$ cat config.mk
export PLATFORM = ihp-sg13g2
export DESIGN_NAME = adder_share_arbiter
export DESIGN_NICKNAME = d
export VERILOG_FILES = /design/src/rtl/adder_share_arbiter.sv
export SDC_FILE = /design/constraint.sdc
export NUM_CORES = 1
export LEC_CHECK = 0
export ABC_AREA = 1
export BUFFER_PORTS_ARGS = -buffer_cell sg13g2_buf_4
export CORE_MARGIN = 20
export CORE_UTILIZATION = 26
export DETAILED_ROUTE_END_ITERATION = 10
export PLACE_DENSITY = 0.59
export SETUP_SLACK_MARGIN = 0.5
export SLEW_MARGIN = 0
export SYNTH_ARGS = -nofsm -noshare
export SYNTH_HDL_FRONTEND = slang
export SYNTH_SLANG_ARGS = --single-unit
$ cat constraint.sdc
create_clock -name clk -period 3.1 [get_ports clk]
set_input_delay 0.31 -clock clk [delete_from_list [all_inputs] [get_ports clk]]
set_output_delay 0.31 -clock clk [all_outputs]
set_load 0.01 [all_outputs]
$ cat src/rtl/adder_share_arbiter.sv
// Round-robin arbiter sharing one carry-select adder among NREQ requesters, with
// per-requester locking so multi-word additions can chain the stored carry.
module adder_share_arbiter #(
  parameter int unsigned NREQ  = 4,
  parameter int unsigned WIDTH = 16,
  localparam int unsigned IdW  = (NREQ > 1) ? $clog2(NREQ) : 1
) (
  input  logic                  clk,
  input  logic                  rst_n,
  input  logic [NREQ-1:0]       req,
  input  logic [NREQ-1:0]       lock,
  input  logic [NREQ*WIDTH-1:0] a_in,
  input  logic [NREQ*WIDTH-1:0] b_in,
  input  logic [NREQ-1:0]       cin_in,
  output logic [NREQ-1:0]       gnt,
  output logic                  res_valid,
  output logic [IdW-1:0]        res_id,
  output logic [WIDTH-1:0]      res_sum,
  output logic                  res_cout,
  output logic                  res_chained,
  output logic                  busy
);

  typedef enum logic [0:0] {StIdle, StLocked} state_e;

  state_e           state_q, state_d;
  logic [IdW-1:0]   ptr_q, ptr_d;
  logic [IdW-1:0]   owner_q, owner_d;
  logic             carry_q, carry_d;

  logic             res_valid_q;
  logic [IdW-1:0]   res_id_q;
  logic [WIDTH-1:0] res_sum_q;
  logic             res_cout_q;
  logic             res_chained_q;

  logic             idle_found;
  logic [IdW-1:0]   idle_idx;
  logic [IdW-1:0]   cand_idx;
  logic [IdW-1:0]   gnt_idx;
  logic             xfer;
  logic [IdW-1:0]   next_ptr;

  logic [WIDTH-1:0] op_a, op_b;
  logic             cin_eff;
  logic [WIDTH:0]   chain0, chain1;
  logic [WIDTH-1:0] sum0, sum1;
  logic [WIDTH-1:0] sum_sel;
  logic             cout_sel;

  // Idle arbitration: first requester at or above ptr_q, wrapping around.
  always_comb begin
    idle_found = 1'b0;
    idle_idx   = '0;
    cand_idx   = '0;
    for (int unsigned k = 0; k < NREQ; k++) begin
      cand_idx = IdW'((32'(ptr_q) + k) % NREQ);
      if (!idle_found && req[cand_idx]) begin
        idle_found = 1'b1;
        idle_idx   = cand_idx;
      end
    end
  end

  always_comb begin
    gnt     = '0;
    gnt_idx = '0;
    if (!rst_n) begin
      gnt = '0;
    end else if (state_q == StLocked) begin
      gnt_idx = owner_q;
      if (req[owner_q]) begin
        gnt[owner_q] = 1'b1;
      end
    end else if (idle_found) begin
      gnt_idx       = idle_idx;
      gnt[idle_idx] = 1'b1;
    end
  end

  assign xfer     = |gnt;
  assign next_ptr = (gnt_idx == IdW'(NREQ - 1)) ? '0 : gnt_idx + 1'b1;

  assign op_a    = a_in[32'(gnt_idx) * WIDTH +: WIDTH];
  assign op_b    = b_in[32'(gnt_idx) * WIDTH +: WIDTH];
  assign cin_eff = (state_q == StLocked) ? carry_q : cin_in[gnt_idx];

  // Carry-select: both ripple chains run in parallel, the effective carry picks one.
  always_comb begin
    chain0[0] = 1'b0;
    chain1[0] = 1'b1;
    for (int unsigned i = 0; i < WIDTH; i++) begin
      sum0[i]     = op_a[i] ^ op_b[i] ^ chain0[i];
      sum1[i]     = op_a[i] ^ op_b[i] ^ chain1[i];
      chain0[i+1] = (op_a[i] & op_b[i]) | (chain0[i] & (op_a[i] ^ op_b[i]));
      chain1[i+1] = (op_a[i] & op_b[i]) | (chain1[i] & (op_a[i] ^ op_b[i]));
    end
  end

  assign sum_sel  = cin_eff ? sum1 : sum0;
  assign cout_sel = cin_eff ? chain1[WIDTH] : chain0[WIDTH];

  always_comb begin
    state_d = state_q;
    ptr_d   = ptr_q;
    owner_d = owner_q;
    carry_d = carry_q;
    if (xfer) begin
      unique case (state_q)
        StIdle: begin
          if (lock[gnt_idx]) begin
            state_d = StLocked;
            owner_d = gnt_idx;
            carry_d = cout_sel;
          end else begin
            ptr_d = next_ptr;
          end
        end
        StLocked: begin
          carry_d = cout_sel;
          if (!lock[owner_q]) begin
            state_d = StIdle;
            ptr_d   = next_ptr;
          end
        end
        default: state_d = StIdle;
      endcase
    end
  end

  always_ff @(posedge clk or negedge rst_n) begin
    if (!rst_n) begin
      state_q <= StIdle;
      ptr_q   <= '0;
      owner_q <= '0;
      carry_q <= 1'b0;
    end else begin
      state_q <= state_d;
      ptr_q   <= ptr_d;
      owner_q <= owner_d;
      carry_q <= carry_d;
    end
  end

  always_ff @(posedge clk or negedge rst_n) begin
    if (!rst_n) begin
      res_valid_q   <= 1'b0;
      res_id_q      <= '0;
      res_sum_q     <= '0;
      res_cout_q    <= 1'b0;
      res_chained_q <= 1'b0;
    end else begin
      res_valid_q <= xfer;
      if (xfer) begin
        res_id_q      <= gnt_idx;
        res_sum_q     <= sum_sel;
        res_cout_q    <= cout_sel;
        res_chained_q <= (state_q == StLocked);
      end
    end
  end

  assign res_valid   = res_valid_q;
  assign res_id      = res_id_q;
  assign res_sum     = res_sum_q;
  assign res_cout    = res_cout_q;
  assign res_chained = res_chained_q;
  assign busy        = (state_q == StLocked);

endmodule

$ cat ihp-sg13g2_excerpts/config.mk
# From ihp-sg13g2/config.mk (excerpt)
# The design's config.mk overrides what is set with ?=.
export DONT_USE_CELLS += \
sg13g2_lgcp_1 \
sg13g2_sighold \
sg13g2_slgcp_1 \
sg13g2_dfrbp_2
export IO_PLACER_V ?= Metal2
export IO_PLACER_H ?= Metal3
export MIN_ROUTING_LAYER    ?= Metal2
export MAX_ROUTING_LAYER    ?= Metal5
$ cat ihp-sg13g2_excerpts/tech.lef
# From ihp-sg13g2/lef/sg13g2_tech.lef (excerpt)
LAYER Metal2
  TYPE ROUTING ;
  DIRECTION VERTICAL ;
  PITCH 0.48 ;
  WIDTH 0.20 ;
END Metal2
LAYER Metal3
  TYPE ROUTING ;
  DIRECTION HORIZONTAL ;
  PITCH 0.42 ;
  WIDTH 0.20 ;
END Metal3
LAYER Metal4
  TYPE ROUTING ;
  DIRECTION VERTICAL ;
  PITCH 0.48 ;
  WIDTH 0.20 ;
END Metal4
LAYER Metal5
  TYPE ROUTING ;
  DIRECTION HORIZONTAL ;
  PITCH 0.42 ;
  WIDTH 0.20 ;
END Metal5
# From ihp-sg13g2/lef/sg13g2_stdcell.lef (excerpt)
SITE CoreSite
  CLASS CORE ;
  SIZE 0.48 BY 3.78 ;
END CoreSite
$ cat ihp-sg13g2_excerpts/setRC.tcl
# From ihp-sg13g2/setRC.tcl (excerpt)
# Resistance in kohm and capacitance in pF, per um of wire. Final timing uses extracted values instead.
set_layer_rc -layer Metal2 -resistance 2.53519E-03 -capacitance 1.69121E-04
set_layer_rc -layer Metal3 -resistance 1.54329E-03 -capacitance 1.82832E-04
set_layer_rc -layer Metal4 -resistance 6.31424E-04 -capacitance 1.66454E-04
set_layer_rc -layer Metal5 -resistance 6.84051E-04 -capacitance 8.57431E-05
set_wire_rc -signal -resistance 2.07259E-03 -capacitance 1.73072E-04
set_wire_rc -clock -resistance 2.48603E-03 -capacitance 1.44812E-04
$ cat ihp-sg13g2_excerpts/cells.lib
/* An excerpt, not the whole library; the values are those that the flow read. It holds, for a
   selection of cell families, the type with the most instances after synthesis of the first run. It
   also covers part of the worst setup path after synthesis of the first run. Some of that path's
   arcs have their delay table, in full. Further tables are examples, with their first few index
   points only. Everything else is left out. */
/* ihp-sg13g2/lib/sg13g2_stdcell_typ_1p20V_25C.lib */
library (sg13g2_stdcell_typ_1p20V_25C) {
  delay_model : table_lookup;
  capacitive_load_unit (1,pf);
  leakage_power_unit : "1pW";
  time_unit : "1ns";
  voltage_unit : "1V";
  input_threshold_pct_fall : 50;
  input_threshold_pct_rise : 50;
  nom_temperature : 25;
  nom_voltage : 1.2;
  output_threshold_pct_fall : 50;
  output_threshold_pct_rise : 50;
  slew_lower_threshold_pct_fall : 20;
  slew_lower_threshold_pct_rise : 20;
  slew_upper_threshold_pct_fall : 80;
  slew_upper_threshold_pct_rise : 80;
  operating_conditions (sg13g2_stdcell_typ_1p20V_25C) {
    process : 1;
    temperature : 25;
    voltage : 1.2;
  }
  lu_table_template (TIMING_DELAY_7x7ds1) {
    variable_1 : input_net_transition;
    variable_2 : total_output_net_capacitance;
  }
  power_lut_template (passive_POWER_7x1ds1) {
    variable_1 : input_transition_time;
  }
  cell (sg13g2_a21oi_1) {
    area : 9.072;
    cell_leakage_power : 114.477;
    pin (Y) {
      direction : "output";
      function : "!((A1*A2)+B1)";
    }
    pin (A1) {
      direction : "input";
      capacitance : 0.00301392;
      rise_capacitance : 0.00298592;
      fall_capacitance : 0.00304192;
    }
    pin (A2) {
      direction : "input";
      capacitance : 0.00304949;
      rise_capacitance : 0.00309582;
      fall_capacitance : 0.00300316;
    }
    pin (B1) {
      direction : "input";
      capacitance : 0.00287829;
      rise_capacitance : 0.0029488;
      fall_capacitance : 0.00280779;
    }
  }
  cell (sg13g2_buf_8) {
    area : 23.5872;
    pin (X) {
      direction : "output";
      function : "A";
      timing () {
        related_pin : "A";
        timing_sense : positive_unate;
        timing_type : combinational;
        cell_rise (TIMING_DELAY_7x7ds1) {
          index_1 ("0.0186, 0.0966, 0.174, 0.3294, 0.6408, 1.263, 2.5074");
          index_2 ("0.001, 0.1872, 0.312, 0.5184, 0.864, 1.44, 2.4");
          values ( \
            "0.0558704, 0.128711, 0.172578, 0.244419, 0.365035, 0.565099, 0.898737", \
            "0.0936785, 0.167695, 0.211413, 0.283443, 0.403843, 0.604508, 0.938082", \
            "0.118276, 0.194256, 0.23788, 0.309986, 0.430223, 0.630608, 0.964049", \
            "0.153844, 0.234287, 0.277558, 0.348997, 0.468887, 0.668695, 1.00243", \
            "0.202884, 0.292883, 0.335451, 0.406911, 0.526009, 0.725633, 1.05896", \
            "0.269509, 0.377137, 0.419155, 0.489546, 0.608051, 0.806617, 1.13888", \
            "0.359444, 0.487487, 0.536873, 0.606497, 0.725066, 0.923544, 1.25452" \
          );
        }
      }
    }
    pin (A) {
      direction : "input";
      capacitance : 0.00856578;
      rise_capacitance : 0.00870885;
      fall_capacitance : 0.00842272;
    }
  }
  cell (sg13g2_dfrbpq_1) {
    area : 48.9888;
    cell_leakage_power : 510.516;
    pin (Q) {
      direction : "output";
      function : "IQ";
    }
    pin (CLK) {
      direction : "input";
      capacitance : 0.00276968;
      rise_capacitance : 0.00296935;
      fall_capacitance : 0.00253673;
      internal_power () {
        rise_power (passive_POWER_7x1ds1) {
          index_1 ("0.0186, 0.0966");
          values ( \
            "0.0110468, 0.0106605" \
          );
        }
      }
    }
    pin (D) {
      direction : "input";
      capacitance : 0.00141962;
      rise_capacitance : 0.00140953;
      fall_capacitance : 0.00142972;
    }
    pin (RESET_B) {
      direction : "input";
      capacitance : 0.00508666;
      rise_capacitance : 0.00509659;
      fall_capacitance : 0.00507838;
    }
    ff (IQ,IQN) {
      clear : "RESET_B'";
      clocked_on : "CLK";
      next_state : "D";
    }
  }
  cell (sg13g2_nand2_1) {
    area : 7.2576;
    cell_leakage_power : 81.2456;
    pin (Y) {
      direction : "output";
      function : "!(A*B)";
    }
    pin (A) {
      direction : "input";
      capacitance : 0.00288593;
      rise_capacitance : 0.00292764;
      fall_capacitance : 0.00284422;
    }
    pin (B) {
      direction : "input";
      capacitance : 0.00297812;
      rise_capacitance : 0.00309603;
      fall_capacitance : 0.0028602;
    }
  }
  cell (sg13g2_nand3_1) {
    area : 9.072;
    pin (Y) {
      direction : "output";
      function : "!(A*B*C)";
      timing () {
        related_pin : "A";
        timing_sense : negative_unate;
        timing_type : combinational;
        cell_rise (TIMING_DELAY_7x7ds1) {
          index_1 ("0.0186, 0.0966, 0.174, 0.3294, 0.6408, 1.263, 2.5074");
          index_2 ("0.001, 0.0234, 0.039, 0.0648, 0.108, 0.18, 0.3");
          values ( \
            "0.0256186, 0.0893872, 0.132626, 0.204086, 0.323584, 0.523091, 0.854981", \
            "0.0492942, 0.132368, 0.176997, 0.248766, 0.368561, 0.568178, 0.900278", \
            "0.0610425, 0.166523, 0.216295, 0.290763, 0.410918, 0.610094, 0.942383", \
            "0.0764684, 0.219743, 0.282208, 0.3685, 0.496372, 0.6983, 1.03041", \
            "0.093772, 0.296743, 0.380926, 0.493789, 0.64748, 0.868578, 1.20932", \
            "0.109851, 0.394886, 0.516224, 0.669968, 0.874703, 1.14801, 1.53438", \
            "0.116703, 0.512206, 0.685813, 0.909425, 1.19502, 1.56868, 2.06045" \
          );
        }
      }
    }
    pin (A) {
      direction : "input";
      capacitance : 0.00287977;
      rise_capacitance : 0.00291574;
      fall_capacitance : 0.0028438;
    }
    pin (B) {
      direction : "input";
      capacitance : 0.00300949;
      rise_capacitance : 0.00311491;
      fall_capacitance : 0.00290407;
    }
    pin (C) {
      direction : "input";
      capacitance : 0.00297917;
      rise_capacitance : 0.00310025;
      fall_capacitance : 0.00285809;
    }
  }
  cell (sg13g2_nor2_1) {
    area : 7.2576;
    cell_leakage_power : 82.9235;
    pin (Y) {
      direction : "output";
      function : "!(A+B)";
      timing () {
        related_pin : "B";
        timing_sense : negative_unate;
        timing_type : combinational;
        cell_fall (TIMING_DELAY_7x7ds1) {
          index_1 ("0.0186, 0.0966, 0.174, 0.3294, 0.6408, 1.263, 2.5074");
          index_2 ("0.001, 0.0234, 0.039, 0.0648, 0.108, 0.18, 0.3");
          values ( \
            "0.0219387, 0.0737406, 0.108211, 0.165142, 0.260506, 0.419373, 0.68405", \
            "0.0431965, 0.119781, 0.157191, 0.215366, 0.310773, 0.469518, 0.734276", \
            "0.0545436, 0.154157, 0.198188, 0.261703, 0.359724, 0.518755, 0.783124", \
            "0.0688692, 0.205559, 0.262306, 0.339533, 0.449556, 0.615191, 0.880689", \
            "0.0873237, 0.280785, 0.358076, 0.459941, 0.597672, 0.790102, 1.0737", \
            "0.10902, 0.384406, 0.495475, 0.63532, 0.822689, 1.06863, 1.40788", \
            "0.131103, 0.515321, 0.67762, 0.882984, 1.14255, 1.48329, 1.92656" \
          );
        }
      }
    }
    pin (A) {
      direction : "input";
      capacitance : 0.00304068;
      rise_capacitance : 0.00301218;
      fall_capacitance : 0.00306918;
    }
    pin (B) {
      direction : "input";
      capacitance : 0.00291906;
      rise_capacitance : 0.00299277;
      fall_capacitance : 0.00284534;
    }
  }
}
== Cells and area after synthesis of the first run, for the excerpt's cell types ==
Instances and area
  nand2_1: number 109, total area 791.1 um^2
  a21oi_1: number 76, total area 689.5 um^2
  nor2_1: number 42, total area 304.8 um^2
  dfrbpq_1: number 27, total area 1322.7 um^2
  nand3_1: number 18, total area 163.3 um^2
  buf_8: number 2, total area 47.2 um^2
  types not in the excerpt (24): number 203, total area 2244.1 um^2
  total: number 477, total area 5562.7 um^2

== Slew, load and delay along the worst setup path after synthesis of the first run ==
No wires, ideal clock.
Start of the path
  kind: in2reg
  input arrival: 0.3100 ns
Arc by arc
  inv_1: timing arc A to Y, edge in and out rise to fall, input transition 0.0000 ns, fanout 3, output load 0.0087 pF, cell delay 0.0311 ns, output arrival 0.3411 ns
  nand2_1: timing arc A to Y, edge in and out fall to rise, input transition 0.0293 ns, fanout 1, output load 0.0031 pF, cell delay 0.0319 ns, output arrival 0.3730 ns
  nand2_1: timing arc B to Y, edge in and out rise to fall, input transition 0.0284 ns, fanout 2, output load 0.0057 pF, cell delay 0.0580 ns, output arrival 0.4310 ns
  nor2_1: timing arc B to Y, edge in and out fall to rise, input transition 0.0463 ns, fanout 3, output load 0.0090 pF, cell delay 0.0923 ns, output arrival 0.5233 ns
  nor2_1: timing arc B to Y, edge in and out rise to fall, input transition 0.0955 ns, fanout 1, output load 0.0028 pF, cell delay 0.0492 ns, output arrival 0.5725 ns
  nand2_1: timing arc A to Y, edge in and out fall to rise, input transition 0.0364 ns, fanout 1, output load 0.0031 pF, cell delay 0.0340 ns, output arrival 0.6065 ns
  nand3_1: timing arc B to Y, edge in and out rise to fall, input transition 0.0293 ns, fanout 3, output load 0.0085 pF, cell delay 0.1028 ns, output arrival 0.7094 ns
  nand3_1: timing arc A to Y, edge in and out fall to rise, input transition 0.0950 ns, fanout 3, output load 0.0116 pF, cell delay 0.0879 ns, output arrival 0.7972 ns
  nand2_2: timing arc A to Y, edge in and out rise to fall, input transition 0.0753 ns, fanout 4, output load 0.0147 pF, cell delay 0.0776 ns, output arrival 0.8748 ns
  nand2_2: timing arc A to Y, edge in and out fall to rise, input transition 0.0640 ns, fanout 7, output load 0.0291 pF, cell delay 0.0805 ns, output arrival 0.9553 ns
  buf_8: timing arc A to X, edge in and out rise to rise, input transition 0.0748 ns, fanout 10, output load 0.0389 pF, cell delay 0.0981 ns, output arrival 1.0535 ns
  nand2_2: timing arc A to Y, edge in and out rise to fall, input transition 0.0350 ns, fanout 1, output load 0.0026 pF, cell delay 0.0359 ns, output arrival 1.0894 ns
  (+24 left out)
  nand2_2: timing arc A to Y, edge in and out rise to fall, input transition 0.0424 ns, fanout 1, output load 0.0055 pF, cell delay 0.0446 ns, output arrival 2.3611 ns
  nand2_2: timing arc A to Y, edge in and out fall to rise, input transition 0.0408 ns, fanout 2, output load 0.0080 pF, cell delay 0.0370 ns, output arrival 2.3981 ns
  nand2_1: timing arc A to Y, edge in and out rise to fall, input transition 0.0371 ns, fanout 1, output load 0.0055 pF, cell delay 0.0553 ns, output arrival 2.4534 ns
  nand2_2: timing arc A to Y, edge in and out fall to rise, input transition 0.0523 ns, fanout 2, output load 0.0108 pF, cell delay 0.0449 ns, output arrival 2.4983 ns
  nand2_2: timing arc A to Y, edge in and out rise to fall, input transition 0.0424 ns, fanout 1, output load 0.0055 pF, cell delay 0.0446 ns, output arrival 2.5429 ns
  nand2_2: timing arc A to Y, edge in and out fall to rise, input transition 0.0408 ns, fanout 2, output load 0.0108 pF, cell delay 0.0414 ns, output arrival 2.5843 ns
  nand2_2: timing arc A to Y, edge in and out rise to fall, input transition 0.0424 ns, fanout 2, output load 0.0083 pF, cell delay 0.0513 ns, output arrival 2.6355 ns
  nand2_2: timing arc A to Y, edge in and out fall to rise, input transition 0.0486 ns, fanout 1, output load 0.0057 pF, cell delay 0.0353 ns, output arrival 2.6708 ns
  nand2_2: timing arc A to Y, edge in and out rise to fall, input transition 0.0354 ns, fanout 2, output load 0.0083 pF, cell delay 0.0491 ns, output arrival 2.7200 ns
  nand2_2: timing arc A to Y, edge in and out fall to rise, input transition 0.0459 ns, fanout 2, output load 0.0086 pF, cell delay 0.0394 ns, output arrival 2.7593 ns
  nand2_1: timing arc A to Y, edge in and out rise to fall, input transition 0.0382 ns, fanout 1, output load 0.0055 pF, cell delay 0.0557 ns, output arrival 2.8150 ns
  nand2_2: timing arc A to Y, edge in and out fall to rise, input transition 0.0467 ns, fanout 1, output load 0.0014 pF, cell delay 0.0278 ns, output arrival 2.8428 ns
At the end point
  arrival time: 2.8428 ns
  required time: 2.9828 ns
  setup slack: 0.1400 ns

==> results of run 1 <==
-- state kept, by name, indices dropped and copies added, names as in the netlist --
register	count
busy	1
res_cout	1
res_valid	1
res_chained	1
owner_q	2
carry_q	1
ptr_q	2
res_sum	16
res_id	2
-- cell type report --
cell class | count | area [µm²] | share of cell area
repair buffers | 354 | 3970 | 0.419
multi-input cells | 390 | 3860 | 0.407
clock inverters | 1 | 5.44 | 0.000575
flip-flops and latches | 27 | 1330 | 0.140
inverters | 29 | 181 | 0.0192
clock buffers | 7 | 132 | 0.0140
-- cells by family (layout without fill, tap and decap cells) --
group                     count (synthesis)  after routing  share of synthesized area
AOI/OAI and AO/OA                       124            124                      0.233
xor gates and xnor gates                 30             30                     0.0783
buffers and inverters                    60            391                     0.0952
DFF                                      27             27                      0.238
muxes                                     2              2                    0.00652
and+or+nand+nor                         234            234                      0.350
-- through the flow --
step                setup TNS (ns)   util  setup slack (ns)
finish                       -1.29  0.464            -0.256
global route                 -4.11  0.464            -0.489
CTS                              0  0.451            0.0818
detailed placement          -0.328  0.410            -0.119
global placement           -0.0932  0.410           -0.0400
floorplan                        0      -             0.174
-- path summary, 6_finish.rpt --
path	cells after the start	startpoint	slack [ns]	end
worst max-delay path	37	ptr_q[0]	-0.26	res_sum[2]
worst min-delay path	2	res_chained	0.29	res_chained
worst max register to register	37	ptr_q[0]	-0.26	res_sum[2]
worst min register to register	2	res_chained	0.29	res_chained
max in group asynchronous	3	rst_n	2.29	res_sum[8]
min in group asynchronous	1	rst_n	0.38	res_sum[15]
-- layout by cell type, fill, tap and decap left out --
cell type  synthesis  final
nand3_1           18     18
buf_1             16    149
nand2_1          109     82
buf_2              3     31
nand4_1            3      3
buf_8              2     12
inv_2              3      4
a22oi_1            7      7
nor2b_2            4      6
or2_1              2      2
inv_1             26     23
inv_4              0      3
buf_4              9    169
nor2_2             1     10
mux2_1             2      2
a21oi_2            1      3
nand2_2           39     66
a21o_1             1      1
xnor2_1           15     15
a221oi_1          27     27
dfrbpq_2           0      2
nor3_1             5      5
dfrbpq_1          27     25
and2_1             2      2
xor2_1            15     15
o21ai_1           12     12
nand2b_1           4      4
nor2b_1            4      2
nor2_1            42     33
a21oi_1           76     74
and3_1             1      1
-- metal layers --
metal	track usage	routed length, µm	part of all wire	vias to the layer above
Metal4	0.00418	634	0.033	0
Metal3	0.107	7590	0.40	100
Metal5	0	0	0	-
Metal1	-	-	-	2284
Metal2	0.180	10800	0.57	1807
-- worst min-delay path: stages, from the launching register on --
cell,delay [ns]
dfrbpq_1,0.17
inv_1,0.03
a21oi_1,0.05
-- repair_timing --
item / 4_1_cts / 5_1_grt
hold buffers: 0 / 0
pin swaps: 14 / 23
endpoints found under the setup margin: 12 / 18
gates resized for setup: 28 / 38
setup buffers: 80 / 21
==> metrics.json, run 1 <==
{
  "timing.slew.headroom": {"value": 0.882},
  "num-nets-final": {"value": 949},
  "drv_fanout": {"value": 0},
  "ctsLongestPathBuffers": {"value": 2},
  "postSynthAreaPerCell": {"value": 11.7, "unit": "µm²"},
  "port_buffers": {"value": 167},
  "floorplan.initialDensity": {"value": 0.273},
  "crit_slowest_cell": {"value": "dfrbpq_2"},
  "tightest_slew": {"value": 0.297, "unit": "ns"},
  "tapCellCount": {"value": 0},
  "clk_root_buffer_cell": {"value": "buf_8"},
  "tritoncts": {"value": "built"},
  "detailedRoute.firstPassIterationCount": {"value": 4},
  "cts_max_level": {"value": 2},
  "syn-instance-count": {"value": 477},
  "hold_violations": {"value": 0},
  "finalWorstPathRequiredPeriod": {"value": 3.36, "unit": "ns"},
  "n_antenna_cell": {"value": 0},
  "die_height": {"value": 186, "unit": "µm"},
  "fillCellCount": {"value": 1301},
  "hold_path_class": {"value": "reg2reg"},
  "synth_top_cell_area_share": {"value": 0.238},
  "gp_routability_congestion": {"value": 0.582},
  "synth_flop_cell": {"value": "dfrbpq_1"},
  "cts_buffers": {"value": 5},
  "wl": {"value": 19.0, "unit": "mm"},
  "synth.distinct_cells": {"value": 30},
  "cp_num_buf_inv": {"value": 23},
  "start_kind": {"value": "flop"},
  "finalInstanceArea": {"value": 9470, "unit": "µm²"},
  "synthesized_flop_and_latch_total": {"value": 27},
  "yosys-top-cells-area": {"value": "dfrbpq_1 (24%), nand2_1 (14%), a21oi_1 (12%), nand2_2 (7.6%), a221oi_1 (7.0%)"},
  "pin_count_of_the_biggest_net_entering_global_routing": {"value": 9},
  "std_cell_rows": {"value": 37},
  "grt_setup_unrepaired": {"value": "true"},
  "critical_path_most_common_cell": {"value": "buf_2"},
  "worst_skew_pair.late_latency": {"value": 0.14, "unit": "ns"},
  "mappedNetlistArea": {"value": 5560, "unit": "µm²"},
  "placed_cells": {"value": 699},
  "syn_to_final_growth": {"value": 70.3, "unit": "%"},
  "antenna_found_initial": {"value": 0},
  "setup.worst_path.class": {"value": "reg2reg"},
  "grt_first_pass_wirelength": {"value": 28.1, "unit": "mm"},
  "worst_ep_required_time": {"value": 3.12, "unit": "ns"},
  "maximum_fanout_along_the_worst_path": {"value": 7},
  "fmax": {"value": 298, "unit": "MHz"},
  "route.detailed.wl_per_inst": {"value": 23.5, "unit": "µm"},
  "timing.critical_path.max_delay_family": {"value": "buffers and inverters"},
  "finalCritPeriodShare": {"value": 1.08},
  "clock_sinks": {"value": 27},
  "design.portCount": {"value": 168},
  "detailedPlacementHpwl": {"value": 15.1, "unit": "mm"},
  "number_of_global_route_vias_before_repair": {"value": 4350},
  "maxCapViolations": {"value": 0},
  "drc_errors": {"value": 0},
  "final.setup_skew": {"value": 0.00126, "unit": "ns"},
  "global_route.overflow_total": {"value": 0},
  "postLayoutSetupSlackWorst": {"value": -0.256, "unit": "ns"},
  "gr-usage-all-layers": {"value": 0.0706},
  "critPathCaptureType": {"value": "flop"},
  "dr.first_iter.drc_count": {"value": 191},
  "placeableCoreArea": {"value": 20400, "unit": "µm²"},
  "dr_total_vias": {"value": 4191},
  "worstPathArrival": {"value": 3.38, "unit": "ns"},
  "synth-warning-count": {"value": 1},
  "violations": {"value": "negative setup slack"},
  "drt-vias-per-instance": {"value": 5.19},
  "yosys.cell_count.top_type": {"value": "nand2_1"},
  "worst_hold_slack": {"value": 0.292, "unit": "ns"},
  "die_x": {"value": 186, "unit": "µm"},
  "yosysTopAreaCell": {"value": "dfrbpq_1"},
  "dieArea": {"value": 34700, "unit": "µm²"},
  "post_layout_nonfiller_instances": {"value": 808},
  "worst_setup_hold_path_clk_slew": {"value": 0.03, "unit": "ns"},
  "status": {"value": "complete, but fails checks"},
  "placed_area": {"value": 8370, "unit": "µm²"},
  "postSynthNetCount": {"value": 619},
  "worst_path_largest_cell_delay": {"value": 0.22, "unit": "ns"},
  "synth.yosys.seq_area_share": {"value": 0.238},
  "synth_common_cells": {"value": "nand2_1 (109), a21oi_1 (76), nor2_1 (42)"},
  "ant_nets": {"value": 0},
  "final-max-slew-violation-count": {"value": 0},
  "report.final.setup_viol": {"value": 9},
  "share_of_cells_above_drive_strength_1": {"value": 0.379}
}
Power of run 1 is not shown: default switching activity piles up to over one toggle a cycle in this logic, so the estimate is an artifact.
==> run 2: changes to the inputs <==
- CTS_CLUSTER_SIZE: not set -> 8
- PLACE_DENSITY: 0.59 -> 0.57
- clock period: 3.1 -> 3.9 ns (I/O delays scaled with it)
==> run 2 against run 1 <==
The run now ends clean. Critical endpoint is now carry_q. Non-clock buffer count down 110. Setup slack better by 1.0 ns. Utilization shrank 4.7 points. Critical path depth grew 12. Clock skew is 0.0013 ns higher. Flip-flop and latch count did not move. Design area shrank 10%. Maximum frequency is 7.5% higher. Routed wire length shrank 9.3%. First-iteration DRC count is 5.2% lower. Global-route usage decreased by 0.56 points.
==> metrics.json, run 2 (same netlist as run 1, synthesis figures left out) <==
{
  "syn_to_final_growth": {"value": 53.0, "unit": "%"},
  "setup.worst_path.class": {"value": "reg2reg"},
  "powerDensity": {"value": 327, "unit": "nW/µm²"},
  "regToRegStartpoint": {"value": "ptr_q[0]"},
  "std_cell_rows": {"value": 37, "change": "unchanged"},
  "hold_violations": {"value": 0, "change": "unchanged"},
  "design.portCount": {"value": 168, "change": "unchanged"},
  "min_from": {"value": "res_sum[15]"},
  "critical_path_most_common_cell": {"value": "nand2_2"},
  "start_kind": {"value": "flop"},
  "timing.slew.headroom": {"value": 0.910, "change": "+0.0286"},
  "grt_setup_unrepaired": {"value": "false"},
  "wl_metal3": {"value": 7.46, "unit": "mm", "change": "-1.6%"},
  "timing.reg2reg.worst_path_depth": {"value": 49, "change": "+32%"},
  "wl": {"value": 17.2, "unit": "mm", "change": "-9.3%"},
  "finalCritPeriodShare": {"value": 0.801, "change": "-0.282"},
  "n_antenna_cell": {"value": 0, "change": "unchanged"},
  "tritoncts": {"value": "built"},
  "die_height": {"value": 186, "unit": "µm", "change": "unchanged"},
  "power.ir.vdd_worst": {"value": 3400, "unit": "µV"},
  "fillCellCount": {"value": 1340, "change": "+3.0%"},
  "status": {"value": "completed"},
  "placed_cells": {"value": 657, "change": "-6.0%"},
  "worst_setup_hold_path_clk_slew": {"value": 0.03, "unit": "ns", "change": "about the same"},
  "ant_nets": {"value": 0, "change": "unchanged"},
  "mostFrequentLayoutCells": {"value": "buf_4 (167), nand2_1 (95), a21oi_1 (75)"},
  "gr-usage-all-layers": {"value": 0.0650, "change": "-0.00561"},
  "maxCapViolations": {"value": 0, "change": "unchanged"},
  "worst_hold_path.num_cells": {"value": 2, "change": "unchanged"},
  "post_route_metal2_wirelength": {"value": 9.72, "unit": "mm", "change": "-9.7%"},
  "dr_total_vias": {"value": 3676, "change": "-12%"},
  "timing.setup.tns": {"value": 0, "unit": "ns", "change": "+1.29 ns"},
  "placeableCoreArea": {"value": 20400, "unit": "µm²", "change": "unchanged"},
  "tapCellCount": {"value": 0, "change": "unchanged"},
  "maximum_fanout_along_the_worst_path": {"value": 6, "change": "-1"},
  "hold_buffers": {"value": 0, "change": "unchanged"},
  "flop2flop_setup_slack": {"value": 0.78, "unit": "ns", "change": "+1.03 ns"},
  "tightest_slew": {"value": 0.225, "unit": "ns", "change": "-0.0718 ns"},
  "num-nets-final": {"value": 839, "change": "-12%"},
  "worst_ep_required_time": {"value": 3.93, "unit": "ns", "change": "+0.81 ns"},
  "clock_sinks": {"value": 27, "change": "unchanged"},
  "port_buffers": {"value": 167, "change": "unchanged"},
  "share_of_cells_above_drive_strength_1": {"value": 0.374, "change": "-0.00515"},
  "gp_routability_congestion": {"value": 0.614, "change": "+5.4%"},
  "clk_root_buffer_cell": {"value": "buf_8"},
  "number_of_global_route_vias_before_repair": {"value": 3917, "change": "-10%"},
  "total_leakage_power": {"value": 800, "unit": "nW"},
  "report.final.setup_viol": {"value": 0, "change": "-9"},
  "detailedRoute.firstPassIterationCount": {"value": 4, "change": "unchanged"},
  "drt-vias-per-instance": {"value": 5.28, "change": "+1.8%"},
  "dr.first_iter.drc_count": {"value": 181, "change": "-5.2%"},
  "finalWorstPathRequiredPeriod": {"value": 3.12, "unit": "ns", "change": "-0.234 ns"},
  "largest_reg_flops": {"value": 16, "change": "unchanged"},
  "cp_num_buf_inv": {"value": 4, "change": "-83%"},
  "pin_count_of_the_biggest_net_entering_global_routing": {"value": 9, "change": "unchanged"},
  "floorplan.initialDensity": {"value": 0.273, "change": "unchanged"},
  "metal4_length": {"value": 38, "unit": "µm", "change": "-94%"},
  "post_layout_nonfiller_instances": {"value": 696, "change": "-14%"},
  "fmax": {"value": 320, "unit": "MHz", "change": "+7.5%"},
  "die_x": {"value": 186, "unit": "µm", "change": "unchanged"},
  "crit_slowest_cell": {"value": "dfrbpq_2"},
  "cts_max_level": {"value": 2, "change": "unchanged"},
  "worst_path_largest_cell_delay": {"value": 0.23, "unit": "ns", "change": "about the same"},
  "layout.cells.most_common": {"value": "buf_4"},
  "regToRegEndpoint": {"value": "carry_q"},
  "global_route.overflow_total": {"value": 0, "change": "unchanged"},
  "worstPathArrival": {"value": 3.15, "unit": "ns", "change": "-0.23 ns"},
  "ctsLongestPathBuffers": {"value": 2, "change": "unchanged"},
  "final.setup_skew": {"value": 0.00255, "unit": "ns", "change": "+0.00129 ns"},
  "drc_errors": {"value": 0, "change": "unchanged"},
  "dieArea": {"value": 34700, "unit": "µm²", "change": "unchanged"},
  "worst_skew_pair.late_latency": {"value": 0.14, "unit": "ns", "change": "about the same"},
  "hold_path_class": {"value": "reg2reg"},
  "antenna_found_initial": {"value": 0, "change": "unchanged"},
  "critPathCaptureType": {"value": "flop"},
  "route.detailed.wl_per_inst": {"value": 24.7, "unit": "µm", "change": "+5.3%"},
  "drv_fanout": {"value": 0, "change": "unchanged"},
  "final-max-slew-violation-count": {"value": 0, "change": "unchanged"},
  "cts_buffers": {"value": 5, "change": "unchanged"},
  "whs_endpoint": {"value": "res_sum[15]"},
  "timing.critical_path.max_delay_family": {"value": "simple AND/OR/NAND/NOR gates"},
  "detailedPlacementHpwl": {"value": 15.0, "unit": "mm", "change": "-0.98%"},
  "grt_first_pass_wirelength": {"value": 25.9, "unit": "mm", "change": "-8.0%"}
}
==> run 2: worst max path at each step <==
stage / startpoint / endpoint / slack, ns / cells past startpoint
after CTS: ptr_q[0] / carry_q / 0.51 / 46
after detailed placement: req[3] / carry_q / 0.25 / 49
after floorplan: req[3] / carry_q / 0.86 / 48
after global routing: ptr_q[1] / res_cout / 0.48 / 45
after global placement: req[3] / carry_q / 0.32 / 40
final: ptr_q[0] / carry_q / 0.78 / 49
==> run 2: layer usage <==
layer / part of all wire / vias to the layer above / GRT usage
Metal4: 0.0022 / 0 / 0
Metal3: 0.43 / 17 / 0.106
Metal5: 0 / - / 0
Metal1: - / 2059 / -
Metal2: 0.56 / 1600 / 0.160
==> run 2: area by class of cell <==
type / count / area (µm²) / area share
Inverter: 29 / 178 / 0.0209
Clock buffer: 5 / 118 / 0.0139
Multi-Input combinational cell: 390 / 3810 / 0.447
Clock inverter: 1 / 5.44 / 0.000640
Sequential cell: 27 / 1320 / 0.156
Timing Repair Buffer: 244 / 3080 / 0.362
==> run 2: power breakdown <==
group / internal [mW] / switching, mW
sequential: 0.582 / 0.0614
clock: 0.0955 / 0.0663
combinational: 0.886 / 1.09
==> run 2: worst reg2reg max path, delay by kind of cell, from the launching register on <==
kind	cells	stage delay, ns
and+or+nand+nor	45	2.46
DFF	1	0.23
buffers and inverters	4	0.33
==> run 2: stage by stage <==
stage          worst slack, ns  total power [mW]  area [µm²]   util  hold slack [ns]
2_1_floorplan            0.860              1.93        5560      -            0.285
3_3_place_gp             0.317              2.40        7940  0.389            0.282
3_5_place_dp             0.254              2.42        7940  0.389            0.291
4_1_cts                  0.511              2.61        8120  0.398            0.300
5_1_grt                  0.480              3.05        8510  0.417            0.323
6_report                 0.778              2.78        8510  0.417            0.296
==> run 2: timing repair <==
| item | CTS | global route |
|---|---|---|
| resized for setup | 7 | 41 |
| setup buffers | 5 | 28 |
| endpoints found under the setup margin | 4 | 6 |
| pin swaps | 2 | 14 |
Note: power is estimated with default switching activity, not from simulation.
==> run 3: changes to the inputs <==
- ABC_AREA: 1 -> 0
- PLACE_DENSITY: 0.57 -> 0.55
- clock period: 3.9 -> 2.9 ns (I/O delays scaled with it)
==> run 3 against run 2 <==
Critical path depth shrank 20. Design area grew 23%. Power rose by 40%. Via count is 39% higher. Clock-buffer cell count unchanged. Sequential power is 35% higher. Worst hold slack got worse by 0.013 ns. Clock skew is essentially flat. Critical path type unchanged. Routed wire length is 42% higher.
==> metrics.json, run 3 <==
{
  "status": {"value": "completed"},
  "worst_path_largest_cell_delay": {"value": 0.21, "unit": "ns", "change": "-0.02 ns"},
  "hold_buffers": {"value": 0, "change": "unchanged"},
  "syn-instance-count": {"value": 563, "change": "+18%"},
  "worst_setup_hold_path_clk_slew": {"value": 0.03, "unit": "ns", "change": "about the same"},
  "design.portCount": {"value": 168, "change": "unchanged"},
  "tritoncts": {"value": "built"},
  "synth.distinct_cells": {"value": 35, "change": "+17%"},
  "synth_flop_cell": {"value": "dfrbpq_1"},
  "hold_path_class": {"value": "reg2reg"},
  "mappedNetlistArea": {"value": 6800, "unit": "µm²", "change": "+22%"},
  "port_buffers": {"value": 167, "change": "unchanged"},
  "ctsLongestPathBuffers": {"value": 2, "change": "unchanged"},
  "total_leakage_power": {"value": 1020, "unit": "nW", "change": "+27%"},
  "final-max-slew-violation-count": {"value": 0, "change": "unchanged"},
  "num-nets-final": {"value": 1001, "change": "+19%"},
  "final.setup_skew": {"value": 0.00272, "unit": "ns", "change": "+0.000176 ns"},
  "finalWorstPathRequiredPeriod": {"value": 2.81, "unit": "ns", "change": "-0.315 ns"},
  "synth-warning-count": {"value": 1, "change": "unchanged"},
  "worst_hold_slack": {"value": 0.284, "unit": "ns", "change": "-0.0126 ns"},
  "dieArea": {"value": 40700, "unit": "µm²", "change": "+17%"},
  "mostFrequentLayoutCells": {"value": "buf_4 (170), buf_1 (132), o21ai_1 (68)"},
  "postSynthNetCount": {"value": 705, "change": "+14%"},
  "post_layout_nonfiller_instances": {"value": 858, "change": "+23%"},
  "setup.worst_path.class": {"value": "reg2reg"},
  "critical_path_most_common_cell": {"value": "buf_1"},
  "placed_area": {"value": 9230, "unit": "µm²", "change": "+16%"},
  "grt_setup_unrepaired": {"value": "true"},
  "n_antenna_cell": {"value": 0, "change": "unchanged"},
  "crit_slowest_cell": {"value": "dfrbpq_2"},
  "die_x": {"value": 202, "unit": "µm", "change": "+8.3%"},
  "regToRegEndpoint": {"value": "res_sum[4]"},
  "gp_routability_congestion": {"value": 0.616, "change": "+0.34%"},
  "yosysTopAreaCell": {"value": "dfrbpq_1"},
  "worst_hold_path.num_cells": {"value": 2, "change": "unchanged"},
  "fmax": {"value": 356, "unit": "MHz", "change": "+11%"},
  "timing.slew.headroom": {"value": 0.858, "change": "-0.0522"},
  "worst_skew_pair.late_latency": {"value": 0.14, "unit": "ns", "change": "about the same"},
  "yosys-top-cells-area": {"value": "dfrbpq_1 (19%), o21ai_1 (9.1%), mux2_1 (7.5%), nand2_1 (6.7%), a21oi_1 (6.5%)"},
  "worst_ep_required_time": {"value": 2.92, "unit": "ns", "change": "-1.01 ns"},
  "hold_violations": {"value": 0, "change": "unchanged"},
  "std_cell_rows": {"value": 42, "change": "+14%"},
  "cts_max_level": {"value": 2, "change": "unchanged"},
  "global_route.overflow_total": {"value": 0, "change": "unchanged"},
  "detailedRoute.firstPassIterationCount": {"value": 4, "change": "unchanged"},
  "share_of_cells_above_drive_strength_1": {"value": 0.289, "change": "-0.0845"},
  "ant_nets": {"value": 0, "change": "unchanged"},
  "antenna_found_initial": {"value": 0, "change": "unchanged"},
  "tapCellCount": {"value": 0, "change": "unchanged"},
  "critPathCaptureType": {"value": "flop"},
  "drt-vias-per-instance": {"value": 5.95, "change": "+13%"},
  "cp_num_buf_inv": {"value": 21, "change": "+17"},
  "route.detailed.wl_per_inst": {"value": 28.4, "unit": "µm", "change": "+15%"},
  "dr.first_iter.drc_count": {"value": 299, "change": "+65%"},
  "min_from": {"value": "res_sum[10]"},
  "synth.yosys.seq_area_share": {"value": 0.195, "change": "-0.0431"},
  "start_kind": {"value": "flop"},
  "tightest_slew": {"value": 0.356, "unit": "ns", "change": "+0.131 ns"},
  "postSynthAreaPerCell": {"value": 12.1, "unit": "µm²", "change": "+3.5%"},
  "report.final.setup_viol": {"value": 0, "change": "unchanged"},
  "timing.critical_path.from": {"value": "ptr_q[1]"},
  "drv_fanout": {"value": 0, "change": "unchanged"},
  "largest_reg_flops": {"value": 16, "change": "unchanged"},
  "maximum_fanout_along_the_worst_path": {"value": 5, "change": "-1"},
  "die_height": {"value": 202, "unit": "µm", "change": "+8.3%"},
  "placed_cells": {"value": 756, "change": "+15%"},
  "finalCritPeriodShare": {"value": 0.968, "change": "+0.167"},
  "whs_endpoint": {"value": "res_sum[10]"},
  "detailedPlacementHpwl": {"value": 20.1, "unit": "mm", "change": "+34%"},
  "worstPathArrival": {"value": 2.82, "unit": "ns", "change": "-0.33 ns"},
  "syn_to_final_growth": {"value": 53.9, "unit": "%"},
  "power.ir.vdd_worst": {"value": 3670, "unit": "µV", "change": "+8.1%"},
  "finalCoreUtilization": {"value": 0.409, "change": "-0.00846"},
  "dr_total_vias": {"value": 5105, "change": "+39%"},
  "gr-usage-all-layers": {"value": 0.0773, "change": "+0.0122"},
  "powerDensity": {"value": 372, "unit": "nW/µm²", "change": "+14%"},
  "wl": {"value": 24.4, "unit": "mm", "change": "+42%"},
  "maxCapViolations": {"value": 0, "change": "unchanged"},
  "flop2flop_setup_slack": {"value": 0.09, "unit": "ns", "change": "-0.68 ns"},
  "clk_root_buffer_cell": {"value": "buf_8"},
  "floorplan.initialDensity": {"value": 0.265, "change": "-0.00713"},
  "timing.reg2reg.worst_path_depth": {"value": 29, "change": "-41%"},
  "drc_errors": {"value": 0, "change": "unchanged"},
  "finalInstanceArea": {"value": 10500, "unit": "µm²", "change": "+23%"},
  "grt_first_pass_wirelength": {"value": 36.3, "unit": "mm", "change": "+40%"},
  "clock_sinks": {"value": 27, "change": "unchanged"},
  "synth_top_cell_area_share": {"value": 0.195, "change": "-0.0431"},
  "yosys.cell_count.top_type": {"value": "o21ai_1"},
  "synth_common_cells": {"value": "o21ai_1 (68), nand2_1 (63), a21oi_1 (49)"},
  "synthesized_flop_and_latch_total": {"value": 27, "change": "unchanged"},
  "timing.critical_path.max_delay_family": {"value": "buffers and inverters"},
  "regToRegStartpoint": {"value": "ptr_q[1]"},
  "number_of_global_route_vias_before_repair": {"value": 5186, "change": "+32%"},
  "layout.cells.most_common": {"value": "buf_4"},
  "pin_count_of_the_biggest_net_entering_global_routing": {"value": 9, "change": "unchanged"},
  "placeableCoreArea": {"value": 25600, "unit": "µm²", "change": "+25%"},
  "cts_buffers": {"value": 5, "change": "unchanged"}
}
run 3: cell types whose count changed in the layout (fill, tap and decap cells not counted), sizes merged, moves of 26 or more:
cell,change
a22oi,+30
nand2,-83
and2,+28
buf,+93
o21ai,+56
a21oi,-27
mux2,+26
run 3: layout make-up:
type	instances	area, µm²
Fill cell	1677	15100
Inverter	32	176
Multi-Input combinational cell	456	4900
Sequential cell	27	1330
Clock buffer	5	118
Clock inverter	1	5.44
Timing Repair Buffer	337	3940
run 3: metal layers:
layer / track usage / part of all wire / vias up / wire [µm]
Metal4: 0.000540 / 0.038 / 2 / 923
Metal1: - / - / 2621 / -
Metal3: 0.136 / 0.48 / 167 / 11800
Metal5: 0 / 0.00016 / - / 4
Metal2: 0.177 / 0.48 / 2315 / 11700
run 3: cells by family (layout without fill, tap and decap cells):
group           Yosys count  after routing  share of synthesized area
simple gates            209            209                      0.270
compound gates          187            187                      0.283
buf+inv                  80            375                      0.105
xor+xnor                 31             31                     0.0662
mux                      29             29                     0.0804
flops                    27             27                      0.195
run 3: worst max path at each step:
stage	endpoint	cells past startpoint	slack [ns]
3_3_place_gp	res_sum[11]	16	-0.04
4_1_cts	res_sum[4]	28	0.28
6_report	res_sum[4]	29	0.09
3_5_place_dp	res_sum[11]	16	-0.14
2_1_floorplan	res_sum[15]	18	0.53
5_1_grt	res_sum[4]	27	-0.08
run 3: repair_timing:
item	4_1_cts	5_1_grt
cloned	0	0
pin swaps	54	46
endpoints found under the setup margin	15	18
setup buffers	75	21
gates resized for setup	41	35
run 3: power by group:
group          total (mW)  switching [mW]  internal, mW
Clock               0.218          0.0883         0.128
Sequential          0.866          0.0888         0.778
Combinational        2.81            1.48          1.33
Total                3.89            1.65          2.24
run 3: metrics by stage:
step	setup slack [ns]	total power, mW	TNS, ns
after floorplan	0.532	2.46	0
after global placement	-0.0447	3.21	-0.0447
after detailed placement	-0.142	3.24	-0.488
after CTS	0.283	3.73	0
after global routing	-0.0796	4.21	-0.230
final	0.0932	3.89	0
run 3: worst reg2reg max path, delay by kind of cell (launching register included):
| kind | cells | stage delay, ns |
|---|---|---|
| flip-flops | 1 | 0.21 |
| XOR/XNOR | 1 | 0.09 |
| AO/OA/AOI/OAI | 4 | 0.49 |
| buffers and inverters | 21 | 1.60 |
| AND/OR/NAND/NOR | 3 | 0.29 |
